--- src/rtl/debug_frame_capture.sv ---
// Host-side receiver for the tag's serial debug port: samples one status bit
// per address, aligns to the 0101 sync nibble at addresses 12-15 and presents
// each 12-bit status frame in parallel with valid/changed/error flags.
module debug_frame_capture #(
  parameter int unsigned LOCK_FRAMES = 2,
  parameter int unsigned MISS_LIMIT  = 2,
  parameter int unsigned CNT_W       = 8
) (
  input  logic             debug_clk,
  input  logic             reset,
  input  logic             debug_in,
  input  logic             capture_en,
  output logic [11:0]      frame,
  output logic             frame_valid,
  output logic             frame_changed,
  output logic             locked,
  output logic             sync_err,
  output logic [CNT_W-1:0] frame_count
);

  typedef enum logic [1:0] {
    HUNT,
    VERIFY,
    LOCKED
  } state_t;

  state_t           state_q, state_d;
  // The oldest sample (sr[0]) is never read, so only sr[15:1] is stored.
  logic [15:1]      sr_q, sr_d;
  logic [3:0]       bit_cnt_q, bit_cnt_d;
  logic [2:0]       vcnt_q, vcnt_d;
  logic [2:0]       mcnt_q, mcnt_d;
  logic [11:0]      frame_q, frame_d;
  logic             frame_valid_q, frame_valid_d;
  logic             frame_changed_q, frame_changed_d;
  logic             sync_err_q, sync_err_d;
  logic [CNT_W-1:0] frame_count_q, frame_count_d;

  logic [15:0]      win;
  logic             sync_ok;
  logic             eof;
  logic             deliver;

  assign win     = {debug_in, sr_q};
  assign sync_ok = (win[15:12] == 4'b1010);
  assign eof     = (bit_cnt_q == 4'd15);

  // Next-state logic: alignment FSM plus frame delivery on the boundary edge.
  always_comb begin
    state_d         = state_q;
    sr_d            = win[15:1];
    bit_cnt_d       = bit_cnt_q;
    vcnt_d          = vcnt_q;
    mcnt_d          = mcnt_q;
    frame_d         = frame_q;
    frame_valid_d   = 1'b0;
    frame_changed_d = 1'b0;
    sync_err_d      = 1'b0;
    frame_count_d   = frame_count_q;
    deliver         = 1'b0;

    if (!capture_en) begin
      state_d   = HUNT;
      vcnt_d    = '0;
      mcnt_d    = '0;
      bit_cnt_d = '0;
    end else begin
      unique case (state_q)
        HUNT: begin
          if (sync_ok) begin
            vcnt_d    = 3'd1;
            bit_cnt_d = '0;
            if (LOCK_FRAMES == 1) begin
              state_d = LOCKED;
              mcnt_d  = '0;
              deliver = 1'b1;
            end else begin
              state_d = VERIFY;
            end
          end
        end
        VERIFY: begin
          bit_cnt_d = bit_cnt_q + 4'd1;
          if (eof) begin
            if (sync_ok) begin
              vcnt_d = vcnt_q + 3'd1;
              if ((vcnt_q + 3'd1) == 3'(LOCK_FRAMES)) begin
                state_d = LOCKED;
                mcnt_d  = '0;
                deliver = 1'b1;
              end
            end else begin
              state_d = HUNT;
              vcnt_d  = '0;
            end
          end
        end
        LOCKED: begin
          bit_cnt_d = bit_cnt_q + 4'd1;
          if (eof) begin
            if (sync_ok) begin
              mcnt_d  = '0;
              deliver = 1'b1;
            end else begin
              sync_err_d = 1'b1;
              mcnt_d     = mcnt_q + 3'd1;
              if ((mcnt_q + 3'd1) == 3'(MISS_LIMIT)) begin
                state_d = HUNT;
                vcnt_d  = '0;
              end
            end
          end
        end
        default: begin
          state_d = HUNT;
        end
      endcase
    end

    if (deliver) begin
      frame_d         = win[11:0];
      frame_valid_d   = 1'b1;
      frame_changed_d = (win[11:0] != frame_q);
      frame_count_d   = frame_count_q + CNT_W'(1);
    end
  end

  // State and output registers, cleared asynchronously by reset.
  always_ff @(posedge debug_clk or posedge reset) begin
    if (reset) begin
      state_q         <= HUNT;
      sr_q            <= '0;
      bit_cnt_q       <= '0;
      vcnt_q          <= '0;
      mcnt_q          <= '0;
      frame_q         <= '0;
      frame_valid_q   <= 1'b0;
      frame_changed_q <= 1'b0;
      sync_err_q      <= 1'b0;
      frame_count_q   <= '0;
    end else begin
      state_q         <= state_d;
      sr_q            <= sr_d;
      bit_cnt_q       <= bit_cnt_d;
      vcnt_q          <= vcnt_d;
      mcnt_q          <= mcnt_d;
      frame_q         <= frame_d;
      frame_valid_q   <= frame_valid_d;
      frame_changed_q <= frame_changed_d;
      sync_err_q      <= sync_err_d;
      frame_count_q   <= frame_count_d;
    end
  end

  assign frame         = frame_q;
  assign frame_valid   = frame_valid_q;
  assign frame_changed = frame_changed_q;
  assign locked        = (state_q == LOCKED);
  assign sync_err      = sync_err_q;
  assign frame_count   = frame_count_q;

endmodule

--- config.mk ---
export PLATFORM = asap7
export DESIGN_NAME = debug_frame_capture
export DESIGN_NICKNAME = d
export VERILOG_FILES = /design/src/rtl/debug_frame_capture.sv
export SDC_FILE = /design/constraint.sdc
export NUM_CORES = 1
export LEC_CHECK = 0
export BUFFER_PORTS_ARGS = -buffer_cell BUFx2_ASAP7_75t_R
export CORE_ASPECT_RATIO = 0.75
export CORE_MARGIN = 1.5
export CORE_UTILIZATION = 60
export CORNER = WC
export DETAILED_ROUTE_END_ITERATION = 10
export HOLD_SLACK_MARGIN = 8.0
export PLACE_DENSITY_LB_ADDON = 0.1
export SYNTH_ARGS = -nofsm -noshare
export SYNTH_HDL_FRONTEND = slang
export SYNTH_SLANG_ARGS = --single-unit
--- constraint.sdc ---
# times in ps, capacitances in fF
create_clock -name debug_clk -period 1410 [get_ports debug_clk]
set_input_delay 423 -clock debug_clk [delete_from_list [all_inputs] [get_ports debug_clk]]
set_output_delay 423 -clock debug_clk [all_outputs]
set_load 1 [all_outputs]
--- asap7_excerpts/config.mk ---
# Some lines of asap7/config.mk
# A value set with ?= is a default, which the design's own settings replace.
export DONT_USE_CELLS          = *x1p*_ASAP7* *xp*_ASAP7*
export DONT_USE_CELLS          += SDF* ICG*
export MIN_ROUTING_LAYER       ?= M2
export MIN_CLK_ROUTING_LAYER   ?= M4
export MAX_ROUTING_LAYER       ?= M7
--- asap7_excerpts/tech.lef ---
# Some lines of asap7/lef/asap7_tech_1x_201209.lef
LAYER M2
  TYPE ROUTING ;
  DIRECTION HORIZONTAL ;
  WIDTH 0.018 ;
  PITCH 0.045 0.036 ;
END M2
LAYER M3
  TYPE ROUTING ;
  DIRECTION VERTICAL ;
  PITCH 0.036 ;
  WIDTH 0.018 ;
END M3
LAYER M4
  TYPE ROUTING ;
  DIRECTION HORIZONTAL ;
  PITCH 0.048 ;
  WIDTH 0.024 ;
END M4
LAYER M5
  TYPE ROUTING ;
  DIRECTION VERTICAL ;
  PITCH 0.048 ;
  WIDTH 0.024 ;
END M5
LAYER M6
  TYPE ROUTING ;
  DIRECTION HORIZONTAL ;
  PITCH 0.064 ;
  WIDTH 0.032 ;
END M6
LAYER M7
  TYPE ROUTING ;
  DIRECTION VERTICAL ;
  PITCH 0.064 ;
  WIDTH 0.032 ;
  TYPE ROUTING ;
  DIRECTION VERTICAL ;
END M7
# Some lines of asap7/lef/asap7sc7p5t_28_R_1x_220121a.lef
SITE asap7sc7p5t
  CLASS CORE ;
  SIZE 0.054 BY 0.270 ;
END asap7sc7p5t
--- asap7_excerpts/setRC.tcl ---
# Some lines of asap7/setRC.tcl
# kohm/um and fF/um, for estimates until the routed wires are extracted.
set_layer_rc -layer M2 -resistance 4.62311E-02 -capacitance 1.84542E-01
set_layer_rc -layer M3 -resistance 3.63251E-02 -capacitance 1.53955E-01
set_layer_rc -layer M4 -resistance 2.03083E-02 -capacitance 1.89434E-01
set_layer_rc -layer M5 -resistance 1.93005E-02 -capacitance 1.71593E-01
set_layer_rc -layer M6 -resistance 1.18619E-02 -capacitance 1.76146E-01
set_layer_rc -layer M7 -resistance 1.25311E-02 -capacitance 1.47030E-01
set_wire_rc -signal -resistance 3.23151E-02 -capacitance 1.73323E-01
set_wire_rc -clock -resistance 5.13971E-02 -capacitance 1.44549E-01
--- asap7_excerpts/cells.lib ---
/* Excerpt of the cell library that the flow read, with its values unchanged. Cells: for some kinds
   of gate, the type with the most total area after synthesis of the first run. Some cells of the
   worst setup path after layout of the first run are included. Some of that path's arcs have their
   delay table, with only the index points near the path's slews and loads. The other tables are
   samples, cut to their first index points. All files have the units and conditions of the first.
   Other cells, attributes and tables are omitted. */
/* asap7/lib/NLDM/asap7sc7p5t_INVBUF_RVT_SS_nldm_220122.lib.gz */
library (asap7sc7p5t_INVBUF_RVT_SS_nldm_211120) {
  delay_model : table_lookup;
  capacitive_load_unit (1,ff);
  leakage_power_unit : "1pW";
  time_unit : "1ps";
  voltage_unit : "1V";
  input_threshold_pct_fall : 50;
  input_threshold_pct_rise : 50;
  nom_temperature : 100;
  nom_voltage : 0.63;
  output_threshold_pct_fall : 50;
  output_threshold_pct_rise : 50;
  slew_lower_threshold_pct_fall : 10;
  slew_lower_threshold_pct_rise : 10;
  slew_upper_threshold_pct_fall : 90;
  slew_upper_threshold_pct_rise : 90;
  operating_conditions (PVT_0P63V_100C) {
    process : 1;
    temperature : 100;
    voltage : 0.63;
  }
  lu_table_template (delay_template_7x7_x1) {
    variable_1 : input_net_transition;
    variable_2 : total_output_net_capacitance;
  }
  cell (BUFx2_ASAP7_75t_R) {
    area : 0.0729;
    pin (Y) {
      direction : output;
      function : "A";
      timing () {
        related_pin : "A";
        timing_sense : positive_unate;
        timing_type : combinational;
        cell_fall (delay_template_7x7_x1) {
          index_1 ("40, 80, 160");
          index_2 ("1.44, 2.88");
          values ( \
            "39.9892, 44.6455", \
            "51.0861, 56.051", \
            "65.5947, 71.0918" \
          );
        }
      }
    }
    pin (A) {
      direction : input;
      capacitance : 0.5065;
    }
  }
  cell (INVx1_ASAP7_75t_R) {
    area : 0.04374;
    leakage_power () {
      value : 707.158;
    }
    pin (Y) {
      direction : output;
      function : "!A";
      timing () {
        related_pin : "A";
        timing_sense : negative_unate;
        timing_type : combinational;
        cell_fall (delay_template_7x7_x1) {
          index_1 ("20, 40, 80, 160");
          index_2 ("2.88, 5.76");
          values ( \
            "24.2587, 38.2193", \
            "31.9242, 45.8725", \
            "44.0278, 61.344", \
            "60.0924, 84.6722" \
          );
        }
      }
    }
    pin (A) {
      direction : input;
      capacitance : 0.578766;
    }
  }
}
/* asap7/lib/NLDM/asap7sc7p5t_SEQ_RVT_SS_nldm_220123.lib */
library (asap7sc7p5t_SEQ_RVT_SS_nldm_220123) {
  lu_table_template (delay_template_7x7) {
    variable_1 : input_net_transition;
    variable_2 : total_output_net_capacitance;
  }
  power_lut_template (passive_power_template_7x1) {
    variable_1 : input_transition_time;
  }
  cell (DFFASRHQNx1_ASAP7_75t_R) {
    area : 0.37908;
    leakage_power () {
      value : 4004.39;
    }
    pin (QN) {
      direction : output;
      function : "IQN";
      timing () {
        related_pin : "CLK";
        timing_sense : non_unate;
        timing_type : rising_edge;
        cell_rise (delay_template_7x7) {
          index_1 ("20, 40, 80");
          index_2 ("5.76, 11.52");
          values ( \
            "124.919, 163.711", \
            "131.846, 170.7", \
            "142.748, 181.592" \
          );
        }
      }
    }
    pin (CLK) {
      direction : input;
      capacitance : 0.433982;
      internal_power () {
        when : "(!D * !RESETN * !SETN * !QN)";
        rise_power (passive_power_template_7x1) {
          index_1 ("5, 10, 20");
          values ( \
            "0.212268, 0.210696, 0.208206" \
          );
        }
      }
    }
    pin (D) {
      direction : input;
      capacitance : 0.527811;
    }
    pin (RESETN) {
      direction : input;
      capacitance : 0.704025;
    }
    pin (SETN) {
      direction : input;
      capacitance : 1.02641;
    }
    ff (IQN,IQNN) {
      clear : "!SETN";
      clocked_on : "CLK";
      next_state : "!D";
      preset : "!RESETN";
    }
  }
}
/* asap7/lib/NLDM/asap7sc7p5t_SIMPLE_RVT_SS_nldm_211120.lib.gz */
library (asap7sc7p5t_SIMPLE_RVT_SS_nldm_211120) {
  lu_table_template (delay_template_7x7_x1) {
    variable_1 : input_net_transition;
    variable_2 : total_output_net_capacitance;
  }
  cell (NAND2x1_ASAP7_75t_R) {
    area : 0.08748;
    leakage_power () {
      value : 1019.9;
    }
    pin (Y) {
      direction : output;
      function : "(!A) + (!B)";
      timing () {
        related_pin : "A";
        timing_sense : negative_unate;
        timing_type : combinational;
        cell_rise (delay_template_7x7_x1) {
          index_1 ("40, 80, 160");
          index_2 ("1.44, 2.88");
          values ( \
            "32.5429, 42.1174", \
            "44.0199, 56.3233", \
            "59.9014, 76.6312" \
          );
        }
      }
    }
    pin (A) {
      direction : input;
      capacitance : 0.924899;
    }
    pin (B) {
      direction : input;
      capacitance : 0.924444;
    }
  }
  cell (XOR2x2_ASAP7_75t_R) {
    area : 0.16038;
    leakage_power () {
      value : 3291.53;
    }
    pin (Y) {
      direction : output;
      function : "(A * !B) + (!A * B)";
    }
    pin (A) {
      direction : input;
      capacitance : 0.847255;
    }
    pin (B) {
      direction : input;
      capacitance : 0.901156;
    }
  }
}
# Word level (Yosys, flattened, before mapping)
# Cells that the tools add are included.
# Widths: inputs -> output; s select.
# op_classes
reduce_logical,6
n_addsub,4
eq_ne,18
n_mux,40
# ops
operator,count
$mux 3,13
$mux 2,8
$ne 3x3->1 const B,5
$mux 1,12
$ne 12x12->1,1
$reduce_and 6->1,2
$ne 3x2->1 const B,3
$pmux 3 s3,1
$add 8x1->8 const B,1
$eq 4x4->1 const B,2
$mux 4,2
$pmux 4 s2,1
$add 3x1->3 const B,2
$eq 3x2->1 const B,2
$pmux 2 s3,1
$pmux 3 s2,1
$reduce_and 5->1,1
$add 4x1->4 const B,1
$ne 4x1->1 const B,1
$ne 4x4->1 const B,1
$ne 3x1->1 const B,1
$eq 2x1->1 const B,1
$eq 2x2->1 const B,1
$logic_not 2->1,1
other kinds (3),3
# totals
output_inout_bits,24
input_bits,4
elab_cells,78
regBits,50

# Longest topological paths before layout
# Gate-level depths: netlist of the first run.
# logic_depth
word_depth,8
mapped_depth,8
mapped_depth_nobuf,6

# Least setup slack after synthesis of the first run
# Ideal clock, no wire load.
# synth_timing
kind,input to register
startpoint,in capture_en
endpoint,reg frame_q[7] (netlist: frame[7])
path_buffers,3
path_stages,8
required_ps,1376.0
t_arrival_ps,712.1
setup_time_ps,34.0
setup_slack_ps,663.9
cell_sequence,BUFx2 NAND2x1 OR5x1 AO21x1 BUFx6f BUFx6f NAND2x1 OA21x2
# synth_between
elab_chain_cells,1
# synth_lines
element,line_no,rtl
"start, declared",12,"input logic capture_en,"
$mux 1,62,if (!capture_en) begin
"end signal, assigned",147,frame_q <= frame_d;
"end, declared",33,"logic [11:0] frame_q, frame_d;"
# No other way between the ends.
# A chain may end at the register's enable or synchronous reset.

# Worst setup path in the final report of the first run
# layout_timing
startpoint,reg state_q[1]
endpoint,out locked
# layout_between
elab_chain_cells,1
# layout_lines
element,line_no,rtl
"start, declared",27,"state_t state_q, state_d;"
"start signal, assigned",142,state_q <= state_d;
$eq 2x2->1,158,assign locked = (state_q == LOCKED);
"end, declared",16,"output logic locked,"
# No other way between the ends.

# Cells and area after synthesis of the first run, for the excerpt's cell types
# synth_cells_by_type
cell_type,count,area_um2
DFFASRHQNx1,50,18.954
INVx1,52,2.274
XOR2x2,12,1.925
NAND2x1,19,1.662
BUFx2,7,0.510
other types (24),111,11.737
all cells,251,37.062

# Cell delays on the worst setup path of the routed design of the first run
# Loads are pin plus wire capacitance. Wire resistance can move a delay away from a plain table lookup.
# layout_launch
kind,register to output
launch_clock_arrival_ps,85.0
# layout_path_arcs
cell_type,arc,edges,wire_delay_in_ps,in_slew_ps,load_fF,cell_delay_ps
DFFASRHQNx1,CLK -> QN,rise -> rise,0.0,66.2,8.70,158.1
INVx1,A -> Y,rise -> fall,1.1,146.8,4.67,71.7
NAND2x1,A -> Y,fall -> rise,0.5,85.9,1.50,45.7
INVx1,A -> Y,rise -> fall,0.1,49.4,3.21,36.3
BUFx2,A -> Y,fall -> fall,0.3,42.8,1.21,40.0
# layout_capture
t_arrival_ps,438.9
required_ps,987.0
setup_slack_ps,548.1

==> flow_summary.json, run 1 <==
{
  "gp_congestion": 0.534,
  "dr.pass1.iters": 2,
  "syn_avg_cell_area_sq_um": 0.148,
  "path_clk_slew_ps": 70,
  "critPathTopFamily": "flip-flops",
  "power_frac_clock": 0.312,
  "ios": 28,
  "timing.final.crit_share": 0.611,
  "path_max_fanout": 12,
  "wl_m4_um": 77,
  "internal_power_mw": 0.0300,
  "cts-buffers-inserted": 5,
  "final_common_cell": "INVx1",
  "fmax_ghz": 1.16,
  "fin_nets": 329,
  "skew_ps": 10.0,
  "fp.dieH_um": 9.81,
  "antennaDiodeCount": 0,
  "rsz0062_at_grt": "no",
  "seqCellArea_sq_um": 19.0,
  "p_sw_mw": 0.0142,
  "start_util": 0.634,
  "reg2reg_to": "frame_count[4]",
  "ant_nets": 0,
  "post-route-util": 0.723,
  "status": "completed",
  "min_from": "sr_q[2]",
  "report.final.slew_viol_count": 0,
  "stdcell_count": 373,
  "drtIter0Drc": 74,
  "hold_path_depth": 1,
  "multi_input_area_sq_um": 14.8,
  "yosysSeqAreaShare": 0.511,
  "holdPathEnd": "sr_q[1]",
  "yosysTopAreaCell": "DFFASRHQNx1",
  "via_per_inst": 6.56,
  "wl_m3_um": 272,
  "tns_ps": 0,
  "clock_sinks": 50,
  "wire_per_inst_um": 1.61,
  "dp_hpwl_um": 458,
  "fill_cells": 320,
  "power_mw": 0.0446,
  "synth_cell_types": 29,
  "pwr_density_cell_mw_per_mm2": 1060,
  "p_sw_frac": 0.319,
  "crit_top_cell": "INVx1",
  "area_delta_synth_final_pct": 14.0,
  "grt_max_degree": 38,
  "track_usage": 0.0632,
  "crit_cells": 4,
  "port_buffers": 27,
  "grt_pass1_wl_mm": 1.00,
  "max_cap_viol_count": 0,
  "grt-ovfl-total": 0,
  "ys_ff_latch": 50,
  "routed_wirelength_um": 599,
  "dieArea_sq_um": 118,
  "startpoint_type": "flop",
  "cts_tree": "done",
  "setup_viol": 0,
  "num_vias": 2448,
  "leakage_nw": 414,
  "r2r_start": "bit_cnt_q[0]",
  "required_ps": 987,
  "fp.dieW_um": 12.1,
  "insertion_delay_ps": 86,
  "hold_class": "flop to flop",
  "crit_type": "flop to output pin",
  "cp_data_arrival_time_ps": 439,
  "drive_gt1_frac": 0.265,
  "cts-root-buf": "BUFx2",
  "hold_violations": 0,
  "reg2regPathDepth": 6,
  "core.rowCount": 24,
  "grt_pass1_vias": 2155,
  "max_stage_delay_ps": 158,
  "cts_resized": 0,
  "drt-m2-wl_um": 238,
  "yosys_warnings": 1,
  "htree_levels": 2,
  "path_buf_inv": 3,
  "tightest_slew_ps": 239,
  "synth_area_leaders": "DFFASRHQNx1 51%, INVx1 6.1%, XOR2x2 5.2%, NAND2x1 4.5%, OA21x2 4.4%",
  "clock_path_buffers": 2,
  "postCtsHoldBufs": 0,
  "postCtsSetupBuffers": 0,
  "worstPathCellList": "INVx1, NAND2x1, INVx1, BUFx2",
  "synth_top_area_share": 0.511,
  "synthCells": 251,
  "seq_power_share": 0.582,
  "core_sq_um": 58.4,
  "mostFrequentLayoutCells": "51 x INVx1, 50 x DFFASRHQNx1, 50 x TIEHIx1, 34 x BUFx2, 19 x NAND2x1",
  "comb_power_share": 0.106,
  "drcViolationCount": 0,
  "vdd_drop_max_mv": 0.434,
  "synthesis.area_sq_um": 37.1,
  "fin_crit_ps": 862,
  "cp_slowest_cell": "DFFASRHQNx1",
  "reg2reg_slack_ps": 856,
  "endpoint_kind": "output pin",
  "dp.cells": 366,
  "worst_slew_margin_rel": 0.254
}
-- cell type report --
cell class,count,area share
inverters,52,0.0542
clock inverters,2,0.00414
multi-input cells,137,0.349
clock buffers,5,0.00863
tie cells,50,0.0518
flip-flops and latches,50,0.449
repair buffers,29,0.0501
well taps,48,0.0331
-- worst reg2reg max path, delay by kind of cell, from the launching register on --
family / cells / stage delay [ps]
flip-flops: 1 / 146
AO/OA/AOI/OAI: 2 / 81
AND/OR/NAND/NOR: 3 / 227
buffers and inverters: 1 / 77
-- Yosys cell counts --
cell type,count
OR5x1,3
OA22x2,1
XNOR2x1,1
TIEHIx1,1
AO32x1,2
NAND2x1,19
BUFx6f,3
XOR2x2,12
NOR2x1,9
XNOR2x2,4
OA31x2,2
AND2x2,4
OR4x1,9
OA21x2,16
AOI211x1,1
OAI21x1,1
BUFx3,1
OA211x2,4
INVx1,52
OR3x1,8
DFFASRHQNx1,50
AND5x1,6
OR2x2,6
AO22x1,2
AOI21x1,3
BUFx2,7
AND4x1,7
AO21x1,10
AND3x1,7
-- logic make-up (layout without fill, tap and decap cells) --
| family | after synthesis | after routing | share of synthesized area |
|---|---|---|---|
| and+or+nand+nor | 78 | 78 | 0.197 |
| buffers and inverters | 63 | 88 | 0.0893 |
| DFF | 50 | 50 | 0.511 |
| AOI/OAI and AO/OA | 42 | 42 | 0.127 |
| xor gates and xnor gates | 17 | 17 | 0.0740 |
| other | 1 | 50 | 0.00118 |
-- flip-flops by register name (all words and copies together), names as in the netlist --
signal	count
vcnt_q	3
sync_err	1
frame	12
state_q	2
frame_valid	1
frame_count	8
frame_changed	1
bit_cnt_q	4
mcnt_q	3
sr_q	15
-- how the worst max path moves through the flow --
stage / from / to
after global routing: state_q[1] / locked
after CTS: state_q[1] / locked
after floorplan: capture_en / frame[7]
final: state_q[1] / locked
after global placement: capture_en / frame_count[2]
after detailed placement: capture_en / frame_count[2]
-- power by group through the flow --
stage / logic (mW) / registers (mW) / clock network, mW
final: 0.00474 / 0.0260 / 0.0139
after global routing: 0.00508 / 0.0261 / 0.0149
after CTS: 0.00471 / 0.0260 / 0.0141
after detailed placement: 0.00470 / 0.0268 / 0
after global placement: 0.00467 / 0.0268 / 0
after floorplan: 0.00425 / 0.0266 / 0
-- metrics by stage --
stage | cell area (sq um) | setup WS (ps) | hold WS (ps)
global route | 42.2 | 526 | 78.1
CTS | 42.2 | 551 | 75.2
floorplan | 39.2 | 664 | 81.0
detailed placement | 41.7 | 577 | 85.7
global placement | 41.7 | 585 | 83.7
finish | 42.2 | 548 | 75.3
-- layer usage --
layer / track usage / vias up / share of wire
M1: - / 915 / -
M4: 0.0229 / 17 / 0.13
M3: 0.115 / 178 / 0.45
M5: 0.0142 / 0 / 0.018
M7: 0 / - / 0
M2: 0.158 / 1338 / 0.40
M6: 0 / 0 / 0
No activity file was read; power rests on OpenSTA's default activity.
==> run 2: changes to the inputs <==
--- a/config.mk
+++ b/config.mk
@@ -5,10 +5,11 @@
 export SDC_FILE = /design/constraint.sdc
 export NUM_CORES = 1
 export LEC_CHECK = 0
+export ABC_AREA = 1
 export BUFFER_PORTS_ARGS = -buffer_cell BUFx2_ASAP7_75t_R
 export CORE_ASPECT_RATIO = 0.75
 export CORE_MARGIN = 1.5
-export CORE_UTILIZATION = 60
+export CORE_UTILIZATION = 59
 export CORNER = WC
 export DETAILED_ROUTE_END_ITERATION = 10
 export HOLD_SLACK_MARGIN = 8.0
==> constraint.sdc (replaced) <==
# times in ps, capacitances in fF
create_clock -name debug_clk -period 900 [get_ports debug_clk]
set_input_delay 270 -clock debug_clk [delete_from_list [all_inputs] [get_ports debug_clk]]
set_output_delay 270 -clock debug_clk [all_outputs]
set_load 1 [all_outputs]
==> run 2 against run 1 <==
Against the previous run:
- utilization down 0.72 points
- register-to-register slack worse by 490 ps
- synthesized cell count up 7.2%
- global-route usage about the same
- clock power up 99%
- sequential power up 78%
- critical path type is now input port to flop
- die area up 5.5%
- critical path depth up 5
- critical endpoint is now frame[11]
==> flow_summary.json, run 2 <==
{
  "dieArea_sq_um": 125,
  "hold_violations": 0,
  "ios": 28,
  "vdd_drop_max_mv": 0.822,
  "tightest_slew_ps": 214,
  "synth-async-reset-ratio": 1.00,
  "fin_nets": 354,
  "fp.dieH_um": 10.1,
  "pwr_density_cell_mw_per_mm2": 2550,
  "crit_type": "input port to flop",
  "insertion_delay_ps": 85,
  "final_common_cell": "INVx1",
  "synth_ff_type": "DFFASRHQNx1",
  "start_util": 0.619,
  "regMostFlops": "sr_q",
  "synth_area_leaders": "DFFASRHQNx1 48%, NAND2x1 9.8%, OAI21x1 8.9%, INVx1 6.1%, XOR2x2 5.3%",
  "grt-ovfl-total": 0,
  "routed_wirelength_um": 610,
  "largest_register_ffs": 15,
  "postCtsSetupBuffers": 0,
  "core.rowCount": 25,
  "required_ps": 952,
  "htree_levels": 2,
  "drtIter0Drc": 59,
  "clock_path_buffers": 2,
  "report.final.slew_viol_count": 0,
  "synth_common_cells": "55 x INVx1, 50 x DFFASRHQNx1, 44 x NAND2x1, 30 x OAI21x1, 18 x NOR2x1",
  "status": "completed",
  "synth_top_area_share": 0.483,
  "skew_ps": 9.84,
  "num_vias": 2359,
  "max_cap_viol_count": 0,
  "cts_tree": "done",
  "fmax_ghz": 1.66,
  "endpoint_kind": "flop",
  "gp_congestion": 0.521,
  "synth_cell_types": 25,
  "yosysTopAreaCell": "DFFASRHQNx1",
  "path_max_fanout": 25,
  "yosysSeqAreaShare": 0.483,
  "antennaDiodeCount": 0,
  "power_mw": 0.116,
  "syn_avg_cell_area_sq_um": 0.146,
  "cts_resized": 0,
  "area_delta_synth_final_pct": 15.7,
  "dr.pass1.iters": 3,
  "clock_sinks": 50,
  "finalWorstSetupSlack_ps": 297,
  "setup_viol": 0,
  "yosys_warnings": 1,
  "track_usage": 0.0637,
  "synthCells": 269,
  "core_sq_um": 63.4,
  "leakage_nw": 450,
  "tns_ps": 0,
  "path_clk_slew_ps": 65,
  "timing.final.crit_share": 0.670,
  "ant_nets": 0,
  "wire_per_inst_um": 1.52,
  "cp_data_arrival_time_ps": 654,
  "fp.dieW_um": 12.4,
  "fin_crit_ps": 603,
  "cts-root-buf": "BUFx2",
  "hold_class": "flop to flop",
  "rsz0062_at_grt": "no",
  "grt_max_degree": 34,
  "cts-buffers-inserted": 5,
  "synthesis.area_sq_um": 39.2,
  "pre_cts_ws_ps": 204,
  "grt_pass1_vias": 2312,
  "drcViolationCount": 0,
  "dp_hpwl_um": 494,
  "ys_ff_latch": 50,
  "grt_pass1_wl_mm": 1.04,
  "worst_slew_margin_rel": 0.332,
  "synth.most_common_cell": "INVx1",
  "port_buffers": 27,
  "startpoint_type": "input port",
  "postCtsHoldBufs": 0,
  "via_per_inst": 5.88,
  "mostFrequentLayoutCells": "54 x INVx1, 50 x DFFASRHQNx1, 50 x TIEHIx1, 44 x NAND2x1, 33 x BUFx2",
  "fill_cells": 351,
  "drive_gt1_frac": 0.217
}
run 2: cells by family after synthesis:
kind of cell	after synthesis	synth area share
buffers and inverters	64	0.0806
xor gates and xnor gates	18	0.0736
DFF	50	0.483
other	1	0.00111
and+or+nand+nor	91	0.228
AOI/OAI and AO/OA	45	0.134
run 2: routing by layer:
layer  part of all wire  up-vias  routed length [um]  global-route usage
M1                    -      921                   -                   -
M2                 0.39     1275                 236               0.150
M3                 0.48      142                 293               0.124
M4                 0.10       21                  63              0.0196
M5                0.030        0                  18              0.0171
M6                    0        0                   0                   0
M7                    0        -                   0                   0
run 2: layout make-up:
cell class	count	area (sq um)	area share
Tap cell	50	1.46	0.0321
Clock buffer	7	0.744	0.0164
Tie cell	50	2.19	0.0482
Multi-Input combinational cell	154	17.1	0.376
Clock inverter	1	0.0875	0.00193
Inverter	60	2.73	0.0601
Timing Repair Buffer	29	2.16	0.0475
Sequential cell	50	19.0	0.418
run 2: path summary, 6_finish.rpt:
kind | start | endpoint | slack, ps | cells past startpoint
max | debug_in | frame[11] | 297 | 9
min | sr_q[14] | sr_q[13] | 77 | 1
max reg2reg | state_q[1] | frame[6] | 361 | 7
min reg2reg | sr_q[14] | sr_q[13] | 77 | 1
max in group asynchronous | reset | sr_q[12] | 504 | 3
min in group asynchronous | reset | mcnt_q[2] | 227 | 2
run 2: critical path: stages:
cell,delay [ps]
BUFx2,26
NAND2x1,25
NOR2x2,33
INVx2,34
NOR2x2,31
NAND2x2,100
BUFx5,92
NAND2x1,23
OAI21x1,14
run 2: where the power goes:
group          internal, mW  switching, mW
logic                0.0152         0.0261
clock network        0.0116         0.0161
registers            0.0406        0.00567
run 2: per-stage QoR:
stage | cells | hold WS [ps] | utilization | instance area (sq um)
6_report | 401 | 77.0 | 0.716 | 45.4
5_1_grt | 401 | 79.5 | 0.716 | 45.4
4_1_cts | 401 | 76.6 | 0.716 | 45.4
3_5_place_dp | 393 | 78.9 | 0.703 | 44.6
3_3_place_gp | 393 | 75.9 | 0.703 | 44.6
2_1_floorplan | 318 | 74.9 | - | 41.4
==> run 3: changes to the inputs <==
--- a/config.mk
+++ b/config.mk
@@ -5,11 +5,11 @@
 export SDC_FILE = /design/constraint.sdc
 export NUM_CORES = 1
 export LEC_CHECK = 0
-export ABC_AREA = 1
+export ABC_AREA = 0
 export BUFFER_PORTS_ARGS = -buffer_cell BUFx2_ASAP7_75t_R
 export CORE_ASPECT_RATIO = 0.75
 export CORE_MARGIN = 1.5
-export CORE_UTILIZATION = 59
+export CORE_UTILIZATION = 53
 export CORNER = WC
 export DETAILED_ROUTE_END_ITERATION = 10
 export HOLD_SLACK_MARGIN = 8.0
==> constraint.sdc (replaced) <==
# times in ps, capacitances in fF
create_clock -name debug_clk -period 500 [get_ports debug_clk]
set_input_delay 150 -clock debug_clk [delete_from_list [all_inputs] [get_ports debug_clk]]
set_output_delay 150 -clock debug_clk [all_outputs]
set_load 1 [all_outputs]
==> run 3 against run 2 <==
Against the previous run:
- worst setup slack got worse by 280 ps
- sequential power rose by 57%
- clock skew increased by 0.82 ps
- critical endpoint is now locked
==> flow_summary.json, run 3 (same netlist as run 1, synthesis figures left out) <==
{
  "via_per_inst": 6.43,
  "dr.pass1.iters": 4,
  "num_vias": 2502,
  "pwr_density_cell_mw_per_mm2": 3090,
  "insertion_delay_ps": 83,
  "mostFrequentLayoutCells": "50 x INVx1, 50 x DFFASRHQNx1, 50 x TIEHIx1, 44 x BUFx2, 19 x NAND2x1",
  "p_sw_mw": 0.0384,
  "endpoint_kind": "output pin",
  "hold_class": "input port to flop",
  "comb_power_share": 0.100,
  "pre_cts_ws_ps": 11.8,
  "min_from": "debug_in",
  "port_buffers": 27,
  "htree_levels": 2,
  "drtIter0Drc": 69,
  "status": "completed",
  "finalWorstSetupSlack_ps": 15.2,
  "track_usage": 0.0593,
  "startpoint_type": "flop",
  "dieArea_sq_um": 130,
  "path_clk_slew_ps": 59,
  "wire_per_inst_um": 1.61,
  "cts-root-buf": "BUFx2",
  "worstPathCellList": "INVx2, NAND2x1, INVx1, BUFx2",
  "clock_path_buffers": 2,
  "timing.final.crit_share": 0.970,
  "required_ps": 350,
  "hold_violations": 0,
  "tightest_slew_ps": 177,
  "seq_power_share": 0.540,
  "cp_data_arrival_time_ps": 335,
  "grt_pass1_vias": 2106,
  "ios": 28,
  "path_buf_inv": 3,
  "cts-buffers-inserted": 5,
  "fp.dieW_um": 12.7,
  "largest_register_ffs": 15,
  "cp_slowest_cell": "DFFASRHQNx1",
  "fmax_ghz": 2.06,
  "tns_ps": 0,
  "path_max_fanout": 6,
  "start_util": 0.549,
  "routed_wirelength_um": 626,
  "max_stage_delay_ps": 113,
  "power_frac_clock": 0.360,
  "antennaDiodeCount": 0,
  "drcViolationCount": 0,
  "internal_power_mw": 0.0962,
  "core.rowCount": 26,
  "setup.worst_path.start": "state_q[1]",
  "max_cap_viol_count": 0,
  "ant_nets": 0,
  "critPathTopFamily": "buffers and inverters",
  "dp_hpwl_um": 475,
  "placed_area_sq_um": 42.6,
  "worst_slew_margin_rel": 0.446,
  "fp.dieH_um": 10.2,
  "setup_viol": 0,
  "regMostFlops": "sr_q",
  "cts_tree": "done",
  "drive_gt1_frac": 0.294,
  "gp_congestion": 0.575,
  "r2r_start": "bit_cnt_q[2]",
  "grt_pass1_wl_mm": 1.00,
  "fill_cells": 373,
  "rsz0062_at_grt": "no",
  "report.final.slew_viol_count": 0,
  "leakage_nw": 444,
  "area_delta_synth_final_pct": 17.7,
  "fin_crit_ps": 485,
  "clock_sinks": 50,
  "vdd_drop_max_mv": 1.45,
  "core_sq_um": 67.5,
  "p_sw_frac": 0.284,
  "skew_ps": 10.7,
  "grt-ovfl-total": 0,
  "worst_hold_slack_ps": 65.4,
  "crit_type": "flop to output pin",
  "grt_max_degree": 27,
  "stdcell_area_sq_um": 43.6,
  "fin_nets": 341
}
-- run 3: path summary, 6_finish.rpt --
| kind | slack, ps | to | cells past startpoint |
|---|---|---|---|
| min reg2reg | 77 | sr_q[11] | 1 |
| min | 65 | sr_q[15] | 1 |
| max in group asynchronous | 268 | mcnt_q[0] | 3 |
| max | 15 | locked | 4 |
| min in group asynchronous | 96 | frame_count[6] | 2 |
| max reg2reg | 32 | frame_count[4] | 6 |
-- run 3: routing by layer --
| layer | track usage | wire length (um) |
|---|---|---|
| M2 | 0.154 | 274 |
| M6 | 0 | 0 |
| M7 | 0 | 0 |
| M3 | 0.103 | 270 |
| M4 | 0.0212 | 71 |
| M5 | 0.0106 | 9 |
-- run 3: layout make-up --
type | count | area (sq um) | area share
tie cells | 50 | 2.19 | 0.0501
clock buffers | 7 | 0.773 | 0.0177
well taps | 52 | 1.52 | 0.0348
repair buffers | 41 | 3.13 | 0.0719
multi-input cells | 137 | 14.8 | 0.338
inverters | 52 | 2.30 | 0.0528
flip-flops and latches | 50 | 19.0 | 0.434
-- run 3: stage by stage --
step | instances | power [mW] | utilization
after global routing | 389 | 0.140 | 0.647
after global placement | 379 | 0.0884 | 0.632
after CTS | 387 | 0.136 | 0.644
after floorplan | 300 | 0.0863 | -
after detailed placement | 379 | 0.0884 | 0.632
final | 389 | 0.135 | 0.647
-- run 3: timing repair --
| action | 4_1_cts | 5_1_grt |
|---|---|---|
| hold buffers | 0 | 0 |
| endpoints found under the setup margin | 1 | 1 |
| gates resized for setup | 1 | 0 |
| cloned | 0 | 0 |
| setup buffers | 1 | 2 |
-- run 3: worst reg2reg max path, delay by kind of cell, from the launching register on --
| kind | cells | stage delay, ps |
|---|---|---|
| DFF | 1 | 124 |
| buffers and inverters | 1 | 52 |
| AOI/OAI and AO/OA | 2 | 87 |
| and+or+nand+nor | 3 | 180 |
-- run 3: power by group through the flow --
stage	logic [mW]	registers [mW]	clock network (mW)
floorplan	0.0115	0.0748	0
global placement	0.0133	0.0752	0
detailed placement	0.0132	0.0752	0
CTS	0.0133	0.0729	0.0496
global route	0.0143	0.0731	0.0525
finish	0.0136	0.0729	0.0486
